--- src/rtl/lsu_pkg.sv ---
// Shared definitions for the load/store memory-access stage.
//   lsu_state_t : FSM states of lsu_mem_access
//   BE_WORD     : byte-enable pattern for a full-word access
//   ALIGN_MASK  : address bits that must be zero for a word access
//   is_aligned  : true when the low address bits describe a word boundary
package lsu_pkg;

    typedef enum logic [1:0] {
        IDLE     = 2'd0,
        REQ      = 2'd1,
        WAIT_RSP = 2'd2
    } lsu_state_t;

    localparam logic [3:0] BE_WORD    = 4'hF;
    localparam logic [1:0] ALIGN_MASK = 2'b11;

    function automatic logic is_aligned(input logic [1:0] lo);
        return (lo & ALIGN_MASK) == 2'b00;
    endfunction

endpackage

--- src/rtl/lsu_timeout_ctr.sv ---
// Response timeout counter for the memory-access stage.
//   addr_clk  in  clock
//   addr_rst  in  asynchronous active-low reset
//   clear     in  restart the count at zero
//   enable    in  advance the count by one this cycle
//   expired   out count has reached TIMEOUT_CYCLES-1
module lsu_timeout_ctr #(
    parameter int unsigned TIMEOUT_CYCLES = 16
) (
    input  logic addr_clk,
    input  logic addr_rst,
    input  logic clear,
    input  logic enable,
    output logic expired
);

    localparam int unsigned CW = $clog2(TIMEOUT_CYCLES);
    localparam logic [CW-1:0] LAST = CW'(TIMEOUT_CYCLES - 1);

    logic [CW-1:0] count;

    // Holds at LAST so the counter never wraps back into a live range.
    always_ff @(posedge addr_clk or negedge addr_rst) begin
        if (!addr_rst) begin
            count <= '0;
        end else if (clear) begin
            count <= '0;
        end else if (enable && !expired) begin
            count <= count + CW'(1);
        end
    end

    assign expired = (count == LAST);

endmodule

--- src/rtl/lsu_mem_access.sv ---
// Memory-access stage after the load/store address generator.
// Checks word alignment, runs a req/gnt/rvalid handshake to data memory,
// stalls the pipeline while a transaction is outstanding, and returns load
// data / destination register or reports misalignment and bus timeout.
//   addr_clk, addr_rst             clock, asynchronous active-low reset
//   addr, ld_valid, sd_valid       request from the address generator
//   st_data, ld_rd                 store data / load destination register
//   dmem_*                         data-memory request/response interface
//   ld_data, ld_data_valid, ld_rd_out   load result to writeback
//   st_done                        store completion pulse
//   lsu_busy                       pipeline stall request
//   misaligned_err, bus_err, err_addr   error pulses and faulting address
module lsu_mem_access
    import lsu_pkg::*;
#(
    parameter int unsigned DATA_WIDTH     = 32,
    parameter int unsigned GPR_ADDR_WIDTH = 5,
    parameter int unsigned TIMEOUT_CYCLES = 16
) (
    input  logic                      addr_clk,
    input  logic                      addr_rst,
    input  logic [DATA_WIDTH-1:0]     addr,
    input  logic                      ld_valid,
    input  logic                      sd_valid,
    input  logic [DATA_WIDTH-1:0]     st_data,
    input  logic [GPR_ADDR_WIDTH-1:0] ld_rd,
    output logic                      dmem_req,
    output logic                      dmem_we,
    output logic [DATA_WIDTH-1:0]     dmem_addr,
    output logic [DATA_WIDTH-1:0]     dmem_wdata,
    output logic [3:0]                dmem_be,
    input  logic                      dmem_gnt,
    input  logic                      dmem_rvalid,
    input  logic [DATA_WIDTH-1:0]     dmem_rdata,
    output logic [DATA_WIDTH-1:0]     ld_data,
    output logic                      ld_data_valid,
    output logic [GPR_ADDR_WIDTH-1:0] ld_rd_out,
    output logic                      st_done,
    output logic                      lsu_busy,
    output logic                      misaligned_err,
    output logic                      bus_err,
    output logic [DATA_WIDTH-1:0]     err_addr
);

    lsu_state_t state_q, state_d;

    logic                      req_any, req_ok, accept, misalign;
    logic                      rsp_seen, timed_out, ctr_clear, ctr_en, expired;
    logic [DATA_WIDTH-1:0]     cap_addr, cap_wdata;
    logic                      cap_we;
    logic [GPR_ADDR_WIDTH-1:0] cap_rd;

    assign req_any   = ld_valid | sd_valid;
    assign req_ok    = is_aligned(addr[1:0]);
    assign accept    = (state_q == IDLE) && req_any && req_ok;
    assign misalign  = (state_q == IDLE) && req_any && !req_ok;
    assign rsp_seen  = (state_q == WAIT_RSP) && dmem_rvalid;
    // A response on the final waiting cycle takes priority over the timeout.
    assign timed_out = (state_q == WAIT_RSP) && !dmem_rvalid && expired;
    assign ctr_clear = (state_q == REQ) && dmem_gnt;
    assign ctr_en    = (state_q == WAIT_RSP);

    lsu_timeout_ctr #(
        .TIMEOUT_CYCLES(TIMEOUT_CYCLES)
    ) u_timeout (
        .addr_clk (addr_clk),
        .addr_rst (addr_rst),
        .clear    (ctr_clear),
        .enable   (ctr_en),
        .expired  (expired)
    );

    always_ff @(posedge addr_clk or negedge addr_rst) begin
        if (!addr_rst) state_q <= IDLE;
        else           state_q <= state_d;
    end

    // lsu_busy is gated by reset so every output reads 0 while reset is held,
    // even if upstream keeps a request asserted.
    always_comb begin
        state_d  = state_q;
        dmem_req = 1'b0;
        dmem_be  = '0;
        lsu_busy = addr_rst && (accept || (state_q != IDLE));
        unique case (state_q)
            IDLE:     if (accept) state_d = REQ;
            REQ: begin
                dmem_req = 1'b1;
                dmem_be  = BE_WORD;
                if (dmem_gnt) state_d = WAIT_RSP;
            end
            WAIT_RSP: if (rsp_seen || timed_out) state_d = IDLE;
            default:  state_d = IDLE;
        endcase
    end

    always_ff @(posedge addr_clk or negedge addr_rst) begin
        if (!addr_rst) begin
            cap_addr       <= '0;
            cap_wdata      <= '0;
            cap_we         <= 1'b0;
            cap_rd         <= '0;
            ld_data        <= '0;
            ld_rd_out      <= '0;
            ld_data_valid  <= 1'b0;
            st_done        <= 1'b0;
            misaligned_err <= 1'b0;
            bus_err        <= 1'b0;
            err_addr       <= '0;
        end else begin
            ld_data_valid  <= 1'b0;
            st_done        <= 1'b0;
            misaligned_err <= 1'b0;
            bus_err        <= 1'b0;
            if (accept) begin
                // Load wins when both valids are set; loads drive zero write data.
                cap_addr  <= {addr[DATA_WIDTH-1:2], 2'b00};
                cap_we    <= !ld_valid;
                cap_wdata <= ld_valid ? '0 : st_data;
                cap_rd    <= ld_rd;
            end
            if (misalign) begin
                misaligned_err <= 1'b1;
                err_addr       <= addr;
            end
            if (rsp_seen) begin
                if (cap_we) begin
                    st_done <= 1'b1;
                end else begin
                    ld_data_valid <= 1'b1;
                    ld_data       <= dmem_rdata;
                    ld_rd_out     <= cap_rd;
                end
            end
            if (timed_out) begin
                bus_err  <= 1'b1;
                err_addr <= cap_addr;
            end
        end
    end

    assign dmem_addr  = cap_addr;
    assign dmem_we    = cap_we;
    assign dmem_wdata = cap_wdata;

endmodule
--- config.mk ---
export PLATFORM = asap7
export DESIGN_NAME = lsu_mem_access
export DESIGN_NICKNAME = d
export VERILOG_FILES = /design/src/rtl/lsu_pkg.sv /design/src/rtl/lsu_timeout_ctr.sv /design/src/rtl/lsu_mem_access.sv
export SDC_FILE = /design/constraint.sdc
export NUM_CORES = 1
export LEC_CHECK = 0
export BUFFER_PORTS_ARGS = -buffer_cell BUFx2_ASAP7_75t_R
export CORE_MARGIN = 2
export CORE_UTILIZATION = 30
export CORNER = BC
export CTS_CLUSTER_DIAMETER = 5
export DETAILED_ROUTE_END_ITERATION = 8
export GPL_ROUTABILITY_DRIVEN = 0
export SLEW_MARGIN = 40
export SYNTH_ARGS = -nofsm -noshare
export SYNTH_HDL_FRONTEND = slang
export SYNTH_SLANG_ARGS = --single-unit
--- constraint.sdc ---
# times in ps, capacitances in fF
create_clock -name addr_clk -period 220 [get_ports addr_clk]
set_clock_uncertainty 20 [all_clocks]
set_input_delay 11 -clock addr_clk [delete_from_list [all_inputs] [get_ports addr_clk]]
set_output_delay 11 -clock addr_clk [all_outputs]
set_load 2 [all_outputs]
==> results of run 1 <==
[final cells by class]
cell class              count  area [um^2]  share of cell area, %
clock buffers              18         3.54                   2.04
clock inverters            14         3.25                   1.87
inverters                 176         7.73                   4.44
multi-input cells         331         31.3                   18.0
flip-flops and latches    147         55.7                   32.0
well taps                 132         3.85                   2.21
tie cells                 149         6.52                   3.75
repair buffers            838         62.1                   35.7
[Yosys cell counts]
master       instances  area [um^2]
AO21x1             130         11.4
BUFx6f               3        0.437
NOR2x1               6        0.525
OR3x1                2        0.175
AND4x1               1        0.102
OR2x2                2        0.175
OA21x2               9        0.919
DFFASRHQNx1        147         55.7
OR4x2                1        0.117
AND2x2              35         3.06
NAND2x1              8        0.700
OAI21x1              3        0.350
AND3x1              64         5.60
INVx1              174         7.61
INVx2                2        0.117
AOI21x1             31         3.62
BUFx3                5        0.437
OA211x2             32         3.73
TIEHIx1              1       0.0437
AO32x1               3        0.350
OR4x1                4        0.408
TIELOx1              1       0.0437
BUFx2               41         2.99
[state kept, by name (all words and copies together), names as in the netlist]
signal,flops
st_done,1
err_addr,32
u_timeout.count,4
ld_data_valid,1
state_q,2
ld_data,32
dmem_we,1
ld_rd_out,5
dmem_addr,30
dmem_wdata,32
misaligned_err,1
bus_err,1
cap_rd,5
[logic make-up after synthesis]
logic type             share of synthesized area (%)
other                                         0.0887
AND/OR/NAND/NOR                                 11.0
flip-flops                                      56.5
AO/OA/AOI/OAI                                   20.6
buffers and inverters                           11.8
[power by group through the flow]
stage / Sequential (mW) / Clock, mW / Combinational (mW)
3_5_place_dp: 1.52 / 0 / 1.49
6_report: 1.51 / 1.01 / 1.81
4_1_cts: 1.50 / 1.02 / 1.68
3_3_place_gp: 1.52 / 0 / 1.49
2_1_floorplan: 1.51 / 0 / 0.935
5_1_grt: 1.52 / 1.05 / 1.90
[worst reg2reg max path: stages, from the launching register on]
cell and delay [ps]:
DFFASRHQNx1 42, BUFx3 23, OR4x1 33, INVx2 9
BUFx6f 20, AND2x2 32, BUFx2 13, AO21x1 11
[per-layer routing]
layer	up-vias	share of wire [%]	GRT usage, %	routed length, um
M7	-	0	0	0
M6	0	0.14	0.126	5
M5	4	3.7	2.07	130
M4	142	13	3.49	469
M3	863	48	13.9	1680
M2	5577	35	17.0	1250
M1	3984	-	-	-
[metrics by stage]
stage,cells,worst slack [ps]
final,1805,2.77
after global placement,1215,12.1
after floorplan,852,1.62
after global routing,1805,-3.60
after CTS,1503,1.54
after detailed placement,1215,9.48
[worst max path at each step]
stage                                   startpoint                        to  slack [ps]  depth (start not counted)
global placement    u_timeout.count[2]$_DFFE_PN0P_  err_addr[20]$_DFFE_PN0P_          12                          5
CTS                         state_q[0]$_DFFE_PN0P_                  lsu_busy           2                          4
global route                state_q[0]$_DFFE_PN0P_                dmem_be[0]          -4                          5
detailed placement  u_timeout.count[2]$_DFFE_PN0P_  err_addr[23]$_DFFE_PN0P_           9                          5
floorplan           u_timeout.count[0]$_DFFE_PN0P_  err_addr[18]$_DFFE_PN0P_           2                          5
finish                      state_q[1]$_DFFE_PN0P_   ld_data[20]$_DFFE_PN0P_           3                          7
[what timing repair did]
item | in CTS | in global routing
hold buffers | 252 | 302
gates resized for setup | 3 | 2
setup buffers | 4 | 0
pin swaps | 1 | 0
endpoints found under the hold margin | 293 | 213
endpoints found under the setup margin | 6 | 15
==> metrics.md, run 1 <==
| Metric | Value |
|---|---|
| Max clock buf depth | `2` |
| Status | `finished, violations left` |
| Switching Fraction | `35.7%` |
| Layout filler cell count | `1475` |
| Root Driver | `BUFx4` |
| Sequential Power Share | `34.8%` |
| WL/cell | `just under 2 um` |
| Least-Margin Pin Slew | `166 ps` |
| Crit path largest cell delay | `42 ps` |
| Layout Cell Area excl Fill | `about 170 um^2` |
| Count of final max-slew check failures | `0` |
| Final Hold Viols | `16` |
| Delay-heaviest family, CP | `buffers and inverters` |
| Share of layout cells above drive strength 1 | `56.8%` |
| Num ports | `251` |
| Comb pwr share | `41.9%` |
| Failing checks | `negative hold slack` |
| Final HPWL DP | `2110 um` |
| Commonest non-fill, non-tap cells in the layout | `800 x BUFx2, 174 x INVx1, 147 x DFFASRHQNx1, 147 x TIEHIx1, 130 x AO21x1` |
| Kind of critical path | `reg2reg` |
| Global-route wire length before repair | `4620 um` |
| H-tree depth | `4` |
| Crit start category | `register` |
| Crit path DAT | `245 ps` |
| # DRC | `0` |
| Max-Cap Viols | `0` |
| Final antenna-violating net count | `0` |
| Worst r2r src | `state_q[1]$_DFFE_PN0P_` |
| Unrepaired setup endpoints after global routing | `yes` |
| Core Region | `about 320 um^2` |
| Commonest non-fill, non-tap cell in the layout | `BUFx2` |
| DR iter-0 viols | `261` |
| Nets | `1767` |
| Yosys Warn Count | `1` |
| Yosys cell types | `23` |
| Critical-path top delay cell | `DFFASRHQNx1` |
| Cell Chain, Critical Path | `BUFx3, OR4x1, INVx2, BUFx6f, AND2x2, BUFx2, AO21x1` |
| Routed Wire Length | `3530 um` |
| Post-layout minimum cycle time | `217 ps` |
| Hold Path Origin | `dmem_rdata[15]` |
| Pre-Repair DR Iteration Count | `6` |
| Dpl cell area | `126 um^2` |
| Chip Height | `between 20 and 25 um` |
| Worst path bufs/invs | `4` |
| FP Rows | `66` |
| Mean Syn Cell Area | `about 0.14 um^2` |
| Hold Crit Endpoint | `ld_data[15]$_DFFE_PN0P_` |
| IO buf count | `248` |
| Synth Register Bits | `about 150` |
| Critical R2R Capture | `ld_data[20]$_DFFE_PN0P_` |
| Slew HR | `about 48%` |
| CTS tree | `done` |
| Hold path cells | `5` |
| TritonCTS buffer count | `17` |
| Hold slack final | `-23.0 ps` |
| Leak Pwr | `between 80 and 90 nW` |
| Starting Density | `30.7%` |
| Pwr Density | `24900 mW/mm^2` |
| Sw power | `1.54 mW` |
| Gr usage total | `7.44%` |
| Critical path endpoint category | `register` |
| Worst min path class | `in2reg` |
| Reg2Reg Depth | `7` |
| Total gr overflow | `0` |
| Area grow syn2layout | `76.5%` |
| FF-to-FF setup slack | `3 ps` |
| Vias in the first global route | `between 8000 and 9000` |
| Number of diodes | `0` |
| Tcrit/Tclk final | `between 90 and 100%` |
| Pin count of the biggest net entering global routing | `55` |
| Sum Neg Setup Slack | `0 ps` |
| Clock share of power | `23.3%` |
| Post-Syn Instances | `705` |
| Int Pwr | `about 2.8 mW` |
| Crit path max fanout | `32` |
| Post-synthesis sequential area ratio | `56.5%` |
| CTS Sinks | `between 100 and 150` |
| Max VDD drop | `8.00 mV` |
| Total Power | `4.33 mW` |
| Drt via density | `slightly below 6` |
| Maximum clock frequency | `approximately 4.6 GHz` |
| WP data required | `~250 ps` |
| Clock-pin slew on the worst setup and hold paths | `13 ps` |
| Vias | `10600` |
| Die span in x | `22.1 um` |
| Setup-failing EPs final | `0` |
| Skew-Pair Late Insertion Delay | `roughly 65 ps` |
| Final core utilization | `54.1%` |
| Die ar. | `~500 um^2` |
| Mapped Area | `98.6 um^2` |
No activity file was read; power rests on OpenSTA's default activity.
==> inputs of run 2 (changes only) <==
==> constraint.sdc (replaced) <==
# times in ps, capacitances in fF
create_clock -name addr_clk -period 190 [get_ports addr_clk]
set_clock_uncertainty 20 [all_clocks]
set_input_delay 9.5 -clock addr_clk [delete_from_list [all_inputs] [get_ports addr_clk]]
set_output_delay 9.5 -clock addr_clk [all_outputs]
set_load 2 [all_outputs]
==> run 2 against run 1 <==
  * The flow finishes with violations (negative setup slack)
  * Clock power is 15% higher
  * Worst setup slack lost 30 ps
  * Sequential share of layout area decreased by 0.36 points
  * First-iteration DRC count shrank 4.6%
  * Non-clock buffer count decreased by 4
  * Sequential power increased by 16%
  * Via count shrank 0.64%
  * Utilization rose by 0.62 points
==> metrics.md, run 2 (synthesis results as in run 1) <==
| Metric | Value |
|---|---|
| Vias in the first global route | `8651 (was 8298)` |
| Crit path largest cell delay | `48 ps (was 42 ps)` |
| Crit path DAT | `245 ps (about the same)` |
| WL/cell | `2.03 um (was 1.96 um)` |
| Pwr Density | `28400 mW/mm^2 (was 24900 mW/mm^2)` |
| Maximum clock frequency | `4.60 GHz (about the same)` |
| Area grow syn2layout | `78.5% (was 76.5%)` |
| Total gr overflow | `0 (unchanged)` |
| Total Power | `5.00 mW (was 4.33 mW)` |
| Routed Wire Length | `3660 um (was 3530 um)` |
| Die span in x | `22.1 um (unchanged)` |
| Setup-failing EPs final | `127 (was 0)` |
| Dpl cell area | `130 um^2 (was 126 um^2)` |
| Drt via density | `5.84 (was 5.86)` |
| Clock-pin slew on the worst setup and hold paths | `12 ps (was 13 ps)` |
| Unrepaired setup endpoints after global routing | `yes (unchanged)` |
| Max-Cap Viols | `0 (unchanged)` |
| Crit start category | `register (unchanged)` |
| Status | `finished, violations left (unchanged)` |
| FP Rows | `66 (unchanged)` |
| Final core utilization | `54.8% (was 54.1%)` |
| Skew-Pair Late Insertion Delay | `63 ps (was 65 ps)` |
| Starting Density | `30.7% (unchanged)` |
| Failing checks | `negative setup slack (was negative hold slack)` |
| Worst min path class | `in2reg (unchanged)` |
| DR iter-0 viols | `249 (was 261)` |
| Core Region | `321 um^2 (unchanged)` |
| IO buf count | `248 (unchanged)` |
| WP data required | `218 ps (was 248 ps)` |
| Vias | `10500 (was 10600)` |
| # DRC | `0 (unchanged)` |
| Least-Margin Pin Slew | `190 ps (was 166 ps)` |
| Kind of critical path | `reg2reg (unchanged)` |
| Worst path bufs/invs | `1 (was 4)` |
| Post-layout minimum cycle time | `217 ps (about the same)` |
| Share of layout cells above drive strength 1 | `56.8% (about the same)` |
| Crit path max fanout | `7 (was 32)` |
| Pin count of the biggest net entering global routing | `79 (was 55)` |
| Root Driver | `BUFx4 (unchanged)` |
| Final setup margin | `-27.5 ps (was 2.77 ps)` |
| Chip Height | `22.1 um (unchanged)` |
| Max VDD drop | `8.21 mV (was 8.00 mV)` |
| Count of final max-slew check failures | `0 (unchanged)` |
| Critical path endpoint category | `register (unchanged)` |
| Nets | `1763 (was 1767)` |
| Tcrit/Tclk final | `114% (was 98.7%)` |
| CTS Sinks | `147 (unchanged)` |
| Leak Pwr | `90.2 nW (was 85.2 nW)` |
| Die ar. | `490 um^2 (unchanged)` |
| Sum Neg Setup Slack | `-1506 ps (was 0 ps)` |
| Final antenna-violating net count | `0 (unchanged)` |
| Gr usage total | `7.70% (was 7.44%)` |
| H-tree depth | `4 (unchanged)` |
| Pre-Repair DR Iteration Count | `4 (was 6)` |
| Final HPWL DP | `2150 um (was 2110 um)` |
| TritonCTS buffer count | `17 (unchanged)` |
| Layout Cell Area excl Fill | `176 um^2 (was 174 um^2)` |
| Commonest non-fill, non-tap cell in the layout | `BUFx2 (unchanged)` |
| Layout filler cell count | `1500 (was 1475)` |
| CTS tree | `done (unchanged)` |
| Cell Chain, Critical Path | `OR4x1, OR4x2, BUFx6f, OA211x2, AOI21x1 (was BUFx3, OR4x1, INVx2, BUFx6f, AND2x2, BUFx2, AO21x1)` |
| Slew HR | `40.6% (was 48.1%)` |
| Critical-path top delay cell | `OR4x2 (was DFFASRHQNx1)` |
| Delay-heaviest family, CP | `simple AND/OR/NAND/NOR gates (was buffers and inverters)` |
| Global-route wire length before repair | `4780 um (was 4620 um)` |
| Number of diodes | `0 (unchanged)` |
| Commonest non-fill, non-tap cells in the layout | `768 x BUFx2, 174 x INVx1, 147 x DFFASRHQNx1, 147 x TIEHIx1, 130 x AO21x1 (was 800 x BUFx2, 174 x INVx1, 147 x DFFASRHQNx1, 147 x TIEHIx1, 130 x AO21x1)` |
| Max clock buf depth | `2 (unchanged)` |
| Final Hold Viols | `0 (was 16)` |
| Num ports | `251 (unchanged)` |
## run 2: what timing repair did
action,CTS,global route
endpoints found under the setup margin,118,145
resized for setup,35,12
hold endpoints to repair,292,111
setup buffers,4,2
pin swaps,8,8
hold buffers,257,271
gates cloned,3,0
## run 2: area by class of cell
cell class / count / area, um^2 / share of cell area, %
clock buffer: 23 / 4.53 / 2.58
clock inverter: 7 / 0.554 / 0.315
inverter: 176 / 7.76 / 4.41
multi-input combinational: 331 / 33.1 / 18.8
sequential: 147 / 55.7 / 31.7
tap: 132 / 3.85 / 2.19
tie: 149 / 6.52 / 3.70
timing repair buffer: 834 / 64.0 / 36.4
## run 2: final timing paths
check                      cells after the start                      startpoint  slack, ps                         to
hold reg to reg                                1       dmem_addr[27]$_DFFE_PN0P_         17   err_addr[27]$_DFFE_PN0P_
hold / removal                                 7                         addr[0]          3    err_addr[0]$_DFFE_PN0P_
setup / recovery                               5  u_timeout.count[2]$_DFFE_PN0P_        -27   err_addr[16]$_DFFE_PN0P_
setup reg to reg                               5  u_timeout.count[2]$_DFFE_PN0P_        -27   err_addr[16]$_DFFE_PN0P_
min in group asynchronous                      7                        addr_rst          3  dmem_addr[23]$_DFFE_PN0P_
max in group asynchronous                      8                        addr_rst         54    ld_data[25]$_DFFE_PN0P_
## run 2: layer usage
layer	wire length, um	share of wire [%]	GRT usage, %	up-vias
M5	202	5.5	2.82	0
M4	374	10	3.11	172
M1	-	-	-	3974
M6	0	0	0	0
M3	1870	51	15.7	788
M2	1210	33	15.9	5568
M7	0	0	0	-
## run 2: power by group
group,internal [mW],switching [mW]
Clock,0.680,0.477
Sequential,1.56,0.188
Combinational,1.07,1.02
Total,3.31,1.69
## run 2: worst register-to-register path, stage delays in order (launching register included)
cell,delay [ps]
DFFASRHQNx1,42
OR4x1,30
OR4x2,48
BUFx6f,24
OA211x2,29
AOI21x1,9
## run 2: stage by stage
step	cells	setup slack, ps	hold slack [ps]
5_1_grt	1799	-31.5	0.252
4_1_cts	1526	-25.2	-47.7
2_1_floorplan	852	-26.1	-27.4
6_report	1799	-27.5	2.92
3_5_place_dp	1232	-17.2	4.61
3_3_place_gp	1232	-17.2	4.44
==> inputs of run 3 (changes only) <==
--- a/config.mk
+++ b/config.mk
@@ -5,6 +5,7 @@
 export SDC_FILE = /design/constraint.sdc
 export NUM_CORES = 1
 export LEC_CHECK = 0
+export ABC_AREA = 1
 export BUFFER_PORTS_ARGS = -buffer_cell BUFx2_ASAP7_75t_R
 export CORE_MARGIN = 2
 export CORE_UTILIZATION = 30
==> run 3 against run 2 <==
  * Cell count increased by 8.8%
  * Worst setup slack got worse by 19 ps
  * Clock power is 10% higher
  * Hold slack worse by 0.14 ps
  * Non-clock buffer count is 75 higher
  * Critical endpoint is now lsu_busy
  * Largest power group unchanged
  * Sequential power barely moved
  * Combinational power increased by 19%
  * The flow still finishes with violations (negative setup slack)
  * Critical path type is now reg2out
==> metrics.md, run 3 <==
| Metric | Value |
|---|---|
| Cell Chain, Critical Path | `BUFx3, NAND2x2, NOR2x2, NAND2x2, BUFx6f, INVx3, OA21x2, BUFx6f (was OR4x1, OR4x2, BUFx6f, OA211x2, AOI21x1)` |
| Routed Wire Length | `3910 um (was 3660 um)` |
| Least-Margin Pin Slew | `136 ps (was 190 ps)` |
| Most common cell in the netlist | `INVx1 (unchanged)` |
| Post-synthesis sequential area ratio | `50.5% (was 56.5%)` |
| Delay-heaviest family, CP | `buffers and inverters (was simple AND/OR/NAND/NOR gates)` |
| FF-to-FF setup slack | `-35 ps (was -27 ps)` |
| Mean Syn Cell Area | `0.141 um^2 (was 0.140 um^2)` |
| Vias in the first global route | `9163 (was 8651)` |
| Cells after DPL | `1318 (was 1232)` |
| IO buf count | `248 (unchanged)` |
| Kind of critical path | `reg2out (was reg2reg)` |
| Pin count of the biggest net entering global routing | `53 (was 79)` |
| Num ports | `251 (unchanged)` |
| Final setup margin | `-46.9 ps (was -27.5 ps)` |
| Final Hold Viols | `0 (unchanged)` |
| Sum Neg Setup Slack | `-3176 ps (was -1506 ps)` |
| Global-route wire length before repair | `5060 um (was 4780 um)` |
| Area of the multi-input gates | `47.6 um^2 (was 33.1 um^2)` |
| Dpl cell area | `141 um^2 (was 130 um^2)` |
| Reg area | `55.7 um^2 (unchanged)` |
| Share of layout cells above drive strength 1 | `57.5% (was 56.8%)` |
| Reg2Reg Depth | `10 (was 5)` |
| Post-synthesis async set-or-reset flop share | `100% (unchanged)` |
| Nets | `1912 (was 1763)` |
| TritonCTS buffer count | `17 (unchanged)` |
| Die ar. | `537 um^2 (was 490 um^2)` |
| Worst min path class | `in2reg (unchanged)` |
| Yosys top cell by area | `DFFASRHQNx1 (unchanged)` |
| Count of final max-slew check failures | `0 (unchanged)` |
| Slew HR | `57.5% (was 40.6%)` |
| # DRC | `0 (unchanged)` |
| Tcrit/Tclk final | `125% (was 114%)` |
| Hold Crit Endpoint | `dmem_addr[4]$_DFFE_PN0P_ (was err_addr[0]$_DFFE_PN0P_)` |
| Total gr overflow | `0 (unchanged)` |
| Crit path max fanout | `2 (was 7)` |
| Max VDD drop | `8.29 mV (was 8.21 mV)` |
| Leak Pwr | `114 nW (was 90.2 nW)` |
| Crit path DAT | `207 ps (was 245 ps)` |
| Core Region | `361 um^2 (was 321 um^2)` |
| Crit start category | `register (unchanged)` |
| Drt via density | `5.68 (was 5.84)` |
| WP data required | `161 ps (was 218 ps)` |
| Setup-failing EPs final | `143 (was 127)` |
| Largest cells by area after synthesis | `DFFASRHQNx1 51%, AO21x1 8.5%, INVx1 7.2% (was DFFASRHQNx1 57%, AO21x1 12%, INVx1 7.7%)` |
| Critical R2R Capture | `dmem_wdata[8]$_DFFE_PN0P_ (was err_addr[16]$_DFFE_PN0P_)` |
| Yosys cell types | `23 (unchanged)` |
| Starting Density | `30.5% (was 30.7%)` |
| FP Rows | `70 (was 66)` |
| Final core utilization | `56.1% (was 54.8%)` |
| Final antenna-violating net count | `0 (unchanged)` |
| Post-Syn Instances | `782 (was 705)` |
| Skew-Pair Late Insertion Delay | `64 ps (was 63 ps)` |
| Chip Height | `23.2 um (was 22.1 um)` |
| Critical-path top delay cell | `DFFASRHQNx1 (was OR4x2)` |
| H-tree depth | `4 (unchanged)` |
| Max clock buf depth | `2 (unchanged)` |
| Mapped Area | `110 um^2 (was 98.6 um^2)` |
| Final HPWL DP | `2300 um (was 2150 um)` |
| Primary FF master, synth | `DFFASRHQNx1 (unchanged)` |
| Die span in x | `23.2 um (was 22.1 um)` |
| WL/cell | `2.00 um (was 2.03 um)` |
| Commonest non-fill, non-tap cell in the layout | `BUFx2 (unchanged)` |
| Layout filler cell count | `1588 (was 1500)` |
| Status | `finished, violations left (unchanged)` |
| Root Driver | `BUFx4 (unchanged)` |
| CTS Sinks | `147 (unchanged)` |
| Post-layout minimum cycle time | `237 ps (was 217 ps)` |
| Layout Cell Area excl Fill | `203 um^2 (was 176 um^2)` |
| CTS tree | `done (unchanged)` |
| Vias | `11100 (was 10500)` |
| Total Power | `5.53 mW (was 5.00 mW)` |
| Failing checks | `negative setup slack (unchanged)` |
| Commonest non-fill, non-tap cells in the layout | `803 x BUFx2, 176 x INVx1, 147 x DFFASRHQNx1, 147 x TIEHIx1, 107 x AO21x1 (was 768 x BUFx2, 174 x INVx1, 147 x DFFASRHQNx1, 147 x TIEHIx1, 130 x AO21x1)` |
| Top post-synthesis cells by count | `182 x INVx1, 147 x DFFASRHQNx1, 107 x AO21x1 (was 174 x INVx1, 147 x DFFASRHQNx1, 130 x AO21x1)` |
| Max-Cap Viols | `0 (unchanged)` |
| Hold Path Origin | `addr[4] (was addr[0])` |
| Unrepaired setup endpoints after global routing | `yes (unchanged)` |
| Clock-pin slew on the worst setup and hold paths | `13 ps (was 12 ps)` |
| Crit path largest cell delay | `43 ps (was 48 ps)` |
| Number of diodes | `0 (unchanged)` |
| Worst r2r src | `state_q[1]$_DFFE_PN0P_ (was u_timeout.count[2]$_DFFE_PN0P_)` |
| Synth Register Bits | `147 (unchanged)` |
| Gr usage total | `7.52% (was 7.70%)` |
| Fin cells | `1958 (was 1799)` |
| DR iter-0 viols | `165 (was 249)` |
| Top cell type's share of synthesized area | `50.5% (was 56.5%)` |
| Yosys Warn Count | `1 (unchanged)` |
| Crit. Startpoint | `state_q[1]$_DFFE_PN0P_ (was u_timeout.count[2]$_DFFE_PN0P_)` |
| Hold path cells | `8 (was 7)` |
| Critical path endpoint category | `primary output (was register)` |
| Maximum clock frequency | `4.22 GHz (was 4.60 GHz)` |
| Area grow syn2layout | `83.7% (was 78.5%)` |
| Pre-Repair DR Iteration Count | `4 (unchanged)` |
| Pwr Density | `27300 mW/mm^2 (was 28400 mW/mm^2)` |
| Worst path bufs/invs | `4 (was 1)` |
==> run 3: routing by layer <==
layer | global-route usage (%) | wire length, um
M7 | 0 | 0
M6 | 0 | 0
M2 | 15.2 | 1290
M3 | 15.7 | 2010
M5 | 2.93 | 244
M4 | 2.86 | 372
==> run 3: through the flow <==
step           hold WS [ps]  worst slack [ps]
6_report               2.78             -46.9
5_1_grt               0.276             -57.8
4_1_cts               -54.2             -50.2
3_5_place_dp          -5.96             -16.9
3_3_place_gp          -6.01             -16.3
2_1_floorplan         -27.4             -7.58
==> run 3: layout make-up <==
type / instances / area share [%]
repair buffers: 909 / 36.8
flip-flops and latches: 147 / 27.5
multi-input cells: 397 / 23.5
inverters: 184 / 4.07
tie cells: 149 / 3.22
clock buffers: 25 / 2.53
well taps: 140 / 2.02
clock inverters: 7 / 0.317
==> run 3: worst register-to-register path, stage delays in order, from the launching register on <==
cell	delay, ps
DFFASRHQNx1	43
BUFx3	17
NAND2x2	8
NOR2x2	11
NAND2x2	8
BUFx3	14
BUFx6f	13
BUFx12f	14
NOR2x2	25
BUFx6f	20
AO21x1	18
==> run 3: kinds of logic (layout without fill, tap and decap cells) <==
| family | after synthesis | after routing | share of synthesized area (%) |
|---|---|---|---|
| other | 2 | 149 | 0.0793 |
| buffers and inverters | 236 | 1125 | 11.3 |
| and+or+nand+nor | 222 | 222 | 22.2 |
| AOI/OAI and AO/OA | 175 | 175 | 15.8 |
| DFF | 147 | 147 | 50.5 |
==> run 3: power by group <==
part	internal, mW	leakage, nW	switching [mW]
clock network	0.779	5.37	0.498
logic	1.21	92.0	1.27
registers	1.58	16.5	0.184
total	3.57	114	1.95
==> run 3: how the worst max path moves through the flow <==
stage / end / depth (start not counted)
2_1_floorplan: err_addr[10]$_DFFE_PN0P_ / 8
3_3_place_gp: cap_rd[0]$_DFFE_PN0P_ / 9
3_5_place_dp: dmem_addr[22]$_DFFE_PN0P_ / 8
4_1_cts: lsu_busy / 8
5_1_grt: lsu_busy / 8
6_report: lsu_busy / 8
==> run 3: what timing repair did <==
item | CTS | global route
setup buffers | 18 | 10
endpoints found under the setup margin | 142 | 151
gates resized for setup | 116 | 87
endpoints found under the hold margin | 292 | 117
cloned | 15 | 10
pin swaps | 39 | 26
hold buffers | 277 | 286
